--- config.mk ---
export PLATFORM = ihp-sg13g2
export DESIGN_NAME = stream_sink_acc
export DESIGN_NICKNAME = d
export VERILOG_FILES = /design/src/rtl/stream_sink_acc_pkg.sv /design/src/rtl/stream_sink_acc_ready_throttle.sv /design/src/rtl/stream_sink_acc.sv
export SDC_FILE = /design/constraint.sdc
export NUM_CORES = 1
export LEC_CHECK = 0
export BUFFER_PORTS_ARGS = -buffer_cell sg13g2_buf_2
export CORE_ASPECT_RATIO = 0.9
export CORE_UTILIZATION = 45
export DETAILED_ROUTE_END_ITERATION = 10
export PLACE_DENSITY = 0.67
export SYNTH_ARGS = -nofsm -noshare
export SYNTH_HDL_FRONTEND = slang
export SYNTH_HIERARCHICAL = 1
export SYNTH_SLANG_ARGS = --single-unit
export TNS_END_PERCENT = 5
--- constraint.sdc ---
create_clock -name clk -period 2.1 [get_ports clk]
set_clock_uncertainty 0.1 [all_clocks]
set_input_delay 0.105 -clock clk [delete_from_list [all_inputs] [get_ports clk]]
set_output_delay 0.105 -clock clk [all_outputs]
set_load 0.02 [all_outputs]
--- src/rtl/stream_sink_acc_pkg.sv ---
// Shared stream definitions: FSM state encodings and sum-width derivation.
// Used by stream_sink_acc and any pipeline top that consumes its sum_out.
package stream_sink_acc_pkg;

    // Sink FSM state encodings
    localparam logic STATE_COLLECT = 1'b0;
    localparam logic STATE_EMIT    = 1'b1;

    // Width that holds PACKET_LEN * (2^DATA_SIZE - 1) without overflow
    function automatic int unsigned sum_width(input int unsigned data_size,
                                              input int unsigned packet_len);
        return data_size + int'($clog2(packet_len));
    endfunction

endpackage

--- src/rtl/stream_sink_acc_ready_throttle.sv ---
// ready_throttle: free-running counter 0..THROTTLE_PERIOD-1 whose last count
// requests a one-cycle ready deassertion when throttling is enabled.
//   clk         : clock, rising edge
//   reset       : synchronous active-high reset
//   throttle_en : enables the periodic hold-off
//   hold_off    : high in the last count of each period while throttle_en
module ready_throttle #(
    parameter int unsigned THROTTLE_PERIOD = 4
) (
    input  logic clk,
    input  logic reset,
    input  logic throttle_en,
    output logic hold_off
);

    localparam int unsigned CW = (THROTTLE_PERIOD > 1) ? $clog2(THROTTLE_PERIOD) : 1;
    localparam logic [CW-1:0] THR_LAST = CW'(THROTTLE_PERIOD - 1);

    logic [CW-1:0] thr_cnt_q;
    logic [CW-1:0] thr_cnt_d;

    // Counter wraps independently of throttle_en and of the sink FSM
    always_comb begin
        thr_cnt_d = thr_cnt_q + CW'(1);
        if (thr_cnt_q == THR_LAST) begin
            thr_cnt_d = '0;
        end
    end

    always_ff @(posedge clk) begin
        if (reset) begin
            thr_cnt_q <= '0;
        end else begin
            thr_cnt_q <= thr_cnt_d;
        end
    end

    assign hold_off = throttle_en && (thr_cnt_q == THR_LAST);

endmodule

--- src/rtl/stream_sink_acc.sv ---
// stream_sink_acc: stream sink that sums fixed-length packets of words.
//   clk          : clock, rising edge
//   reset        : synchronous active-high reset
//   data_in      : stream word from the upstream FIFO
//   valid_in     : data_in holds a valid word
//   ready_out    : sink can accept a word (decode of registered state only)
//   throttle_en  : enables periodic ready_out deassertion
//   sum_out      : sum of the last completed packet, held until the next one
//   sum_valid    : one-cycle pulse when sum_out is new
//   packet_count : completed packets, wraps at 16 bits
module stream_sink_acc
    import stream_sink_acc_pkg::*;
#(
    parameter  int unsigned DATA_SIZE       = 8,
    parameter  int unsigned PACKET_LEN      = 4,
    parameter  int unsigned THROTTLE_PERIOD = 4,
    localparam int unsigned SUM_W           = sum_width(DATA_SIZE, PACKET_LEN)
) (
    input  logic                 clk,
    input  logic                 reset,
    input  logic [DATA_SIZE-1:0] data_in,
    input  logic                 valid_in,
    output logic                 ready_out,
    input  logic                 throttle_en,
    output logic [SUM_W-1:0]     sum_out,
    output logic                 sum_valid,
    output logic [15:0]          packet_count
);

    localparam int unsigned CNT_W = $clog2(PACKET_LEN);
    localparam logic [CNT_W-1:0] LAST_WORD = CNT_W'(PACKET_LEN - 1);

    logic             state_q,        state_d;
    logic [SUM_W-1:0] acc_q,          acc_d;
    logic [CNT_W-1:0] word_cnt_q,     word_cnt_d;
    logic [SUM_W-1:0] sum_q,          sum_d;
    logic [15:0]      packet_count_q, packet_count_d;

    logic hold_off;
    logic transfer_c;
    logic [SUM_W-1:0] acc_plus_c;

    ready_throttle #(
        .THROTTLE_PERIOD (THROTTLE_PERIOD)
    ) u_ready_throttle (
        .clk         (clk),
        .reset       (reset),
        .throttle_en (throttle_en),
        .hold_off    (hold_off)
    );

    assign ready_out  = (state_q == STATE_COLLECT) && !hold_off;
    assign transfer_c = valid_in && ready_out;
    assign acc_plus_c = acc_q + SUM_W'(data_in);

    // Next-state: accumulate in COLLECT, publish on the last word, clear after EMIT
    always_comb begin
        state_d        = state_q;
        acc_d          = acc_q;
        word_cnt_d     = word_cnt_q;
        sum_d          = sum_q;
        packet_count_d = packet_count_q;
        case (state_q)
            STATE_COLLECT: begin
                if (transfer_c) begin
                    acc_d      = acc_plus_c;
                    word_cnt_d = word_cnt_q + CNT_W'(1);
                    if (word_cnt_q == LAST_WORD) begin
                        state_d        = STATE_EMIT;
                        sum_d          = acc_plus_c;
                        packet_count_d = packet_count_q + 16'd1;
                    end
                end
            end
            default: begin
                state_d    = STATE_COLLECT;
                acc_d      = '0;
                word_cnt_d = '0;
            end
        endcase
    end

    always_ff @(posedge clk) begin
        if (reset) begin
            state_q        <= STATE_COLLECT;
            acc_q          <= '0;
            word_cnt_q     <= '0;
            sum_q          <= '0;
            packet_count_q <= '0;
        end else begin
            state_q        <= state_d;
            acc_q          <= acc_d;
            word_cnt_q     <= word_cnt_d;
            sum_q          <= sum_d;
            packet_count_q <= packet_count_d;
        end
    end

    assign sum_out      = sum_q;
    assign sum_valid    = (state_q == STATE_EMIT);
    assign packet_count = packet_count_q;

endmodule
* Word-level counts from Yosys, hierarchy flattened
Index checks and enable logic that the tools add are counted.
** Operators by class
- Reductions and logical operators :: 8
- Bitwise gates (word level) :: 2
- Add/subtract/negate cells :: 4
- Eq/ne operators :: 2
- Multiplexer cells :: 1
** Operators by type and width (count)
- $add A16 B1 Y16 const B :: 1
- $add A10 B8 Y10 :: 1
- $add A2 B1 Y2 const B :: 2
- $eq A2 B2 Y1 const B :: 2
- $reduce_or A2 Y1 :: 2
- $logic_and A1 B1 Y1 :: 3
- $reduce_and A3 Y1 :: 1
- $reduce_or A3 Y1 :: 1
- $not A1 Y1 :: 2
- $logic_not A1 Y1 :: 1
- $mux W1 :: 1
** Word-level totals
- Register bits :: 41
- Output and inout bits :: 28
- Input port bits :: 12
- Word-level logic and storage cells :: 23

* Longest topological paths before layout
Gate-level depths: netlist of run 1.
- Word-level depth :: 7
- Depth in mapped cells :: 9
- Gate-level depth less buffers :: 8

* Hierarchy
The synthesis of run 1 kept the hierarchy.
** Modules (own cells, without submodules)
- stream_sink_acc :: cells an instance 238, times used 1, seq. area each 1910.6 µm², area an instance 3880.9 µm²
- ready_throttle :: cells an instance 7, times used 1, seq. area each 98.0 µm², area an instance 147.0 µm²

* Least setup slack after synthesis of run 1
OpenSTA, ideal clock, no wires.
- Path type :: flip-flop to flip-flop
- From :: register u_ready_throttle.thr_cnt_q[0]
- To :: register packet_count_q[15], in the netlist packet_count[15]
- Cell stages (with the launch flop) :: 9
- Clock period less this slack :: 1527 ps
- Buffers on the path :: 0
- Required time :: 1878 ps
- Setup time :: 122 ps
- Arrival time :: 1305 ps
- Slack :: 573 ps
- Cells stage by stage :: dfrbpq_1 > and3_1 > nor2_2 > nand4_1 > nor3_2 > and4_1 > nand3_1 > xor2_1 > nor2_1
** Between the ends
- Cells in the longest elaborated chain, start to end :: 6
** Ends and longest elaborated chain
- start, declared :: RTL line stream_sink_acc_ready_throttle.sv:19 : logic [CW-1:0] thr_cnt_q;
- start signal, assigned :: RTL line stream_sink_acc_ready_throttle.sv:34 : thr_cnt_q <= thr_cnt_d;
- $eq A2 B2 Y1 :: RTL line stream_sink_acc_ready_throttle.sv:38 : assign hold_off = throttle_en && (thr_cnt_q == THR_LAST);
- $logic_and A1 B1 Y1 :: RTL line stream_sink_acc_ready_throttle.sv:38
- net hold_off :: RTL line stream_sink_acc.sv:39 : logic hold_off;
- $logic_not A1 Y1 :: RTL line stream_sink_acc.sv:52 : assign ready_out = (state_q == STATE_COLLECT) && !hold_off;
- $logic_and A1 B1 Y1 :: RTL line stream_sink_acc.sv:52
- net ready_out :: RTL line stream_sink_acc.sv:23 : output logic ready_out,
- $logic_and A1 B1 Y1 :: RTL line stream_sink_acc.sv:53 : assign transfer_c = valid_in && ready_out;
- $reduce_and A3 Y1 (no line)
- end signal, assigned :: RTL line stream_sink_acc.sv:95 : packet_count_q <= packet_count_d;
- end, declared :: RTL line stream_sink_acc.sv:37 : logic [15:0] packet_count_q, packet_count_d;
The timed path passes the listed nets, and every way through them passes these cells.
A chain may end at the register's enable or synchronous reset.

* Final worst setup path of run 1
- From :: register acc_q[0]
- To :: register sum_q[9], in the netlist sum_out[9]
** Between the ends
- Cells in the longest elaborated chain, start to end :: 1
** Ends and longest elaborated chain
- start, declared :: RTL line stream_sink_acc.sv:34 : logic [SUM_W-1:0] acc_q, acc_d;
- start signal, assigned :: RTL line stream_sink_acc.sv:86 : acc_q <= '0;
- start signal, assigned :: RTL line stream_sink_acc.sv:92 : acc_q <= acc_d;
- $add A10 B8 Y10 :: RTL line stream_sink_acc.sv:54 : assign acc_plus_c = acc_q + SUM_W'(data_in);
- end signal, assigned :: RTL line stream_sink_acc.sv:94 : sum_q <= sum_d;
- end, declared :: RTL line stream_sink_acc.sv:36 : logic [SUM_W-1:0] sum_q, sum_d;
No other way between the ends.

==> flow_metrics.env, run 1 <==
export IMPL_die_y_microns=125
export IMPL_timing_final_crit_period_ps=1590
export IMPL_synth_top_area_frac=0.499
export IMPL_insertion_delay_ps=230
export IMPL_yosysMostFrequentCell="nor2_1"
export IMPL_hold_viol=0
export IMPL_max_freq_ghz=0.628
export IMPL_grt_max_degree=9
export IMPL_grt_usage=0.0608
export IMPL_cp_slowest_cell="or4_1"
export IMPL_tritoncts="built"
export IMPL_avgViaCountPerCell=5.28
export IMPL_tap_cells=0
export IMPL_clk_pin_slew_ps=50
export IMPL_p_seq_frac=0.687
export IMPL_fin_hold_ws_ps=73.1
export IMPL_peakVddDrop_mv=4.28
export IMPL_critical_path_buf_inv_count=0
export IMPL_combPwrFrac=0.097
export IMPL_avgSynthCellArea_sq_um=16.4
export IMPL_yosysTopAreaCell="dfrbpq_1"
export IMPL_yosysWarnings=4
export IMPL_vias=1805
export IMPL_dieArea_sq_um=16800
export IMPL_cts_sinks=41
export IMPL_netlist_area_sq_um=4030
export IMPL_cts_resized=0
export IMPL_syn2layout_area_growth_pct=20.8
export IMPL_ys_top_cells_by_area="dfrbpq_1 50%, xnor2_1 8.3%, nor2_1 8.1%"
export IMPL_cts_buffers=9
export IMPL_hpwl_microns=5360
export IMPL_ys_flop_type="dfrbpq_1"
export IMPL_syn_instance_count=245
export IMPL_crit_top_cell="a22oi_1"
export IMPL_dpl_cell_area_sq_um=4680
export IMPL_place_gp_congestion=0.457
export IMPL_row_count=23
export IMPL_cts_root_buf="buf_4"
export IMPL_setup_violations_final=0
export IMPL_run_status="complete, no violations"
export IMPL_end_kind="register"
export IMPL_cp_max_fo=4
export IMPL_drv_slew=0
export IMPL_swShare=0.184
export IMPL_wl_per_cell_microns=19.7
export IMPL_drc=0
export IMPL_grt_pass1_vias=1931
export IMPL_grt_pass1_wl_microns=11400
export IMPL_tightest_slew_ps=277
export IMPL_fin_setup_tns_ps=0
export IMPL_yosysSeqAreaShare=0.499
export IMPL_drv_fanout=0
export IMPL_critPathKind="reg -> reg"
export IMPL_fin_nets=349
export IMPL_critPathTopFamily="simple AND/OR/NAND/NOR gates"
export IMPL_coreArea_sq_um=8640
export IMPL_startpoint_type="register"
export IMPL_powerDensity_nw_per_um2=335
export IMPL_clk_path_buf_depth=2
export IMPL_p_switching_mw=0.299
export IMPL_max_stage_delay_ps=250
export IMPL_cell_internal_pwr_mw=1.33
export IMPL_initial_core_util=0.466
export IMPL_worstPathArrival_ps=1570
export IMPL_relSlewSlack=0.890
export IMPL_p_clk_frac=0.216
export IMPL_cap_violations=0
export IMPL_final_cells=342
export IMPL_ys_types=29
export IMPL_final_core_util=0.563
export IMPL_hold_path_class="in -> reg"
export IMPL_dr_first_iter_drc_count=78
export IMPL_dp_cells=325
export IMPL_drt_first_pass_iters=4
export IMPL_ant_nets=0
export IMPL_drive_gt1_frac=0.146
export IMPL_htree_levels=3
export IMPL_rsz0062_at_grt="no"
export IMPL_ios=40
export IMPL_p_leak_nw=251
export IMPL_n_fill_cell=496
export IMPL_ys_ff_latch=41
export IMPL_finalInstanceArea_sq_um=4860
export IMPL_wirelength_microns=6730
export IMPL_finalCritPeriodShare=0.758
export IMPL_synthTopCellsByCount="45 x nor2_1, 41 x dfrbpq_1, 24 x nand2_1"
export IMPL_portBuffers=39
export IMPL_dieWidth_microns=135
export IMPL_overflow=0
export IMPL_antenna_found_initial=0
export IMPL_n_antenna_cell=0
export IMPL_cp_required_ps=2080
export IMPL_crit_chain="a22oi_1, or4_1, a22oi_1, a221oi_1, nor2_1, nor3_1, nor4_1"
==> timing repair <==
item,4_1_cts,5_1_grt
hold buffers,1,0
endpoints found under the hold margin,2,0
setup buffers,0,0
==> worst paths after layout <==
check | start | to | slack [ps] | cells after the start
worst min register to register | u_ready_throttle/thr_cnt_q[0]$_SDFF_PP0_ | u_ready_throttle/thr_cnt_q[0]$_SDFF_PP0_ | 180 | 1
worst max-delay path | acc_q[0]$_SDFFE_PP0P_ | sum_out[9]$_SDFFE_PP0P_ | 510 | 7
worst min-delay path | valid_in | packet_count[3]$_SDFFE_PP0P_ | 70 | 4
worst max register to register | acc_q[0]$_SDFFE_PP0P_ | sum_out[9]$_SDFFE_PP0P_ | 510 | 7
==> power groups by stage <==
stage	Combinational [mW]	Clock [mW]	Sequential (mW)
2_1_floorplan	0.116	0	1.13
3_3_place_gp	0.155	0	1.13
3_5_place_dp	0.156	0	1.13
4_1_cts	0.158	0.365	1.12
5_1_grt	0.181	0.401	1.12
6_report	0.158	0.351	1.12
==> worst reg2reg max path, delay by kind of cell, from the launching register on <==
| family | cells | stage delay (ps) |
|---|---|---|
| simple gates | 4 | 610 |
| compound gates | 3 | 500 |
| flops | 1 | 240 |
==> cells in the final DEF (no fill, tap or decap), drive strengths merged <==
cell type	Yosys	routed
dfrbpq	41	41
o21ai	8	8
nor2b	1	1
a221oi	4	4
or2	2	2
and3	5	5
and4	3	3
a21o	2	2
nand2b	3	3
or3	4	4
and2	4	4
mux2	1	1
inv	8	15
xnor2	23	23
nor3	5	5
nor4	4	4
nor2	46	46
nand3	10	10
dlygate4sd3	0	1
or4	2	2
nand4	3	3
a21oi	12	12
nand3b	1	1
xor2	16	16
buf	8	58
nand2	24	24
tiehi	2	41
a22oi	3	3
==> stage by stage <==
step	total power, mW	setup WS, ps
3_3_place_gp	1.29	597
6_report	1.63	508
5_1_grt	1.70	306
4_1_cts	1.64	507
2_1_floorplan	1.24	573
3_5_place_dp	1.29	531
==> routing by layer <==
| layer | part of all wire | vias up | track usage | wire (microns) |
|---|---|---|---|---|
| Metal4 | 0.012 | 0 | 0 | 83 |
| Metal5 | 0 | - | 0 | 0 |
| Metal2 | 0.54 | 790 | 0.149 | 3610 |
| Metal1 | - | 999 | - | - |
| Metal3 | 0.45 | 16 | 0.0988 | 3030 |
==> kinds of logic after synthesis <==
group           count (synthesis)  share of synthesized area
buf+inv                        16                     0.0252
simple gates                  117                      0.254
xor+xnor                       39                      0.141
other cells                     2                    0.00360
mux                             1                    0.00450
compound gates                 29                     0.0738
flops                          41                      0.499
==> registers in the layout, indices dropped and copies added (netlist names) <==
signal                      cells
u_ready_throttle/thr_cnt_q      2
acc_q                          10
sum_out                        10
sum_valid                       1
packet_count                   16
word_cnt_q                      2
==> layout make-up <==
type,count,area (sq um),area share
inverters,8,43.5,0.00895
flip-flops and latches,41,2010,0.413
multi-input cells,186,1900,0.391
tie cells,41,298,0.0612
clock inverters,7,38.1,0.00783
clock buffers,9,131,0.0269
repair buffers,50,443,0.0910
Power figures use the tool's default switching activity.
==> run 2: changes to the inputs <==
==> constraint.sdc (replaced) <==
create_clock -name clk -period 1.6 [get_ports clk]
set_clock_uncertainty 0.1 [all_clocks]
set_input_delay 0.08 -clock clk [delete_from_list [all_inputs] [get_ports clk]]
set_output_delay 0.08 -clock clk [all_outputs]
set_load 0.02 [all_outputs]
==> run 2 against run 1 <==
Net effect: cell count rose by 3.5%; die area is the same; register-to-register slack got worse by 460 ps; hold slack worse by 33 ps.
==> flow_metrics.env, run 2 (synthesis gave the netlist of run 1 again) <==
export IMPL_run_status="complete, no violations"
export IMPL_critical_path_buf_inv_count=2
export IMPL_initial_core_util=0.466
export IMPL_wirelength_microns=7000
export IMPL_worstPathArrival_ps=1550
export IMPL_place_gp_congestion=0.464
export IMPL_hp_start="data_in[0]"
export IMPL_hold_path_class="in -> reg"
export IMPL_grt_usage=0.0610
export IMPL_overflow=0
export IMPL_dp_cells=330
export IMPL_htree_levels=3
export IMPL_grt_pass1_vias=1922
export IMPL_avgViaCountPerCell=5.16
export IMPL_relSlewSlack=0.897
export IMPL_rsz0062_at_grt="yes"
export IMPL_ant_nets=0
export IMPL_p_leak_nw=245
export IMPL_tightest_slew_ps=258
export IMPL_grt_max_degree=9
export IMPL_largest_register_ffs=16
export IMPL_cp_startpoint="acc_q[1]$_SDFFE_PP0P_"
export IMPL_portBuffers=39
export IMPL_wl_per_cell_microns=19.8
export IMPL_drv_slew=0
export IMPL_clk_pin_slew_ps=50
export IMPL_max_freq_ghz=0.644
export IMPL_finalCritPeriodShare=0.971
export IMPL_drive_gt1_frac=0.150
export IMPL_n_antenna_cell=0
export IMPL_tap_cells=0
export IMPL_crit_top_cell="a22oi_1"
export IMPL_ios=40
export IMPL_cp_required_ps=1600
export IMPL_crit_chain="a22oi_1, or4_1, a22oi_1, buf_2, o21ai_1, xor2_1, buf_1, or3_1, a21oi_1"
export IMPL_wl_metal3_microns=3180
export IMPL_cts_root_buf="buf_4"
export IMPL_dieArea_sq_um=16800
export IMPL_layout_common_cells="45 x nor2_1, 41 x tiehi, 41 x buf_2"
export IMPL_peakVddDrop_mv=2.85
export IMPL_timing_final_crit_period_ps=1550
export IMPL_coreArea_sq_um=8640
export IMPL_hold_end="sum_out[0]$_SDFFE_PP0P_"
export IMPL_syn2layout_area_growth_pct=23.3
export IMPL_wl_metal2_microns=3740
export IMPL_hpwl_microns=5460
export IMPL_dieWidth_microns=135
export IMPL_holdPathStages=4
export IMPL_fin_setup_tns_ps=0
export IMPL_r2r_start="acc_q[1]$_SDFFE_PP0P_"
export IMPL_setup_violations_final=0
export IMPL_cap_violations=0
export IMPL_powerDensity_nw_per_um2=432
export IMPL_die_y_microns=125
export IMPL_max_stage_delay_ps=250
export IMPL_antenna_found_initial=0
export IMPL_final_cells=354
export IMPL_cp_slowest_cell="or4_1"
export IMPL_mostFrequentLayoutCell="nor2_1"
export IMPL_end_kind="register"
export IMPL_insertion_delay_ps=230
export IMPL_critPathKind="reg -> reg"
export IMPL_wl_metal4_microns=73
export IMPL_tritoncts="built"
export IMPL_startpoint_type="register"
export IMPL_row_count=23
export IMPL_grt_pass1_wl_microns=11500
export IMPL_drv_fanout=0
export IMPL_cp_max_fo=4
export IMPL_rrSetupSlack_ps=50
export IMPL_vias=1825
export IMPL_reg2reg_to="acc_q[6]$_SDFFE_PP0P_"
export IMPL_clk_path_buf_depth=2
export IMPL_final_core_util=0.575
export IMPL_cts_buffers=9
export IMPL_hold_viol=0
export IMPL_cts_sinks=41
export IMPL_drc=0
export IMPL_critPathTopFamily="compound AO/OA/AOI/OAI gates"
export IMPL_drt_first_pass_iters=4
export IMPL_fin_nets=361
export IMPL_rr_worst_depth=9
export IMPL_dr_first_iter_drc_count=83
[run 2: cell count changes in the layout (fill, tap and decap cells not counted), sizes merged]
cell | previous run | this run
dlygate4sd3 | 1 | 2
buf | 58 | 69
[run 2: report_power, final]
group | switching [mW] | total (mW) | internal (mW)
sequential | 0.0294 | 1.47 | 1.44
clock | 0.239 | 0.459 | 0.220
combinational | 0.127 | 0.223 | 0.0959
[run 2: layout make-up]
| class | count | area (sq um) |
|---|---|---|
| Clock buffer | 9 | 131 |
| Clock inverter | 7 | 38.1 |
| Fill cell | 501 | 3670 |
| Inverter | 8 | 43.5 |
| Multi-Input combinational cell | 186 | 1900 |
| Sequential cell | 41 | 2010 |
| Tie cell | 41 | 298 |
| Timing Repair Buffer | 62 | 543 |
[run 2: worst max path at each step]
stage / endpoint / cells after the start
3_5_place_dp: sum_out[9]$_SDFFE_PP0P_ / 7
6_report: acc_q[6]$_SDFFE_PP0P_ / 9
4_1_cts: sum_out[9]$_SDFFE_PP0P_ / 7
5_1_grt: acc_q[6]$_SDFFE_PP0P_ / 9
2_1_floorplan: packet_count[15]$_SDFFE_PP0P_ / 8
3_3_place_gp: acc_q[9]$_SDFFE_PP0P_ / 7
[run 2: stage by stage]
stage	hold slack [ps]	power [mW]	setup slack (ps)	area [sq um]
2_1_floorplan	32.9	1.63	73.2	4310
3_3_place_gp	139	1.69	108	4720
3_5_place_dp	150	1.69	62.9	4720
4_1_cts	38.4	2.15	37.1	4920
6_report	40.1	2.15	46.4	4970
5_1_grt	53.0	2.24	-49.6	4970
[run 2: worst min-delay path, cell delays in order]
cell and delay, ps:
buf_2 70, xor2_1 80, nor2_1 60, nor3_1 40
[run 2: timing repair]
item                                    in CTS  in global routing
resized for setup                            0                  1
hold endpoints to repair                     5                  0
endpoints found under the setup margin       0                  9
setup buffers                                0                  6
hold buffers                                 2                  0
[run 2: metal layers]
layer   vias to the layer above  share of wire  global-route usage
Metal1                     1028              -                   -
Metal2                      784           0.53               0.146
Metal3                       13           0.45               0.102
Metal4                        0          0.010                   0
Metal5                        -              0                   0
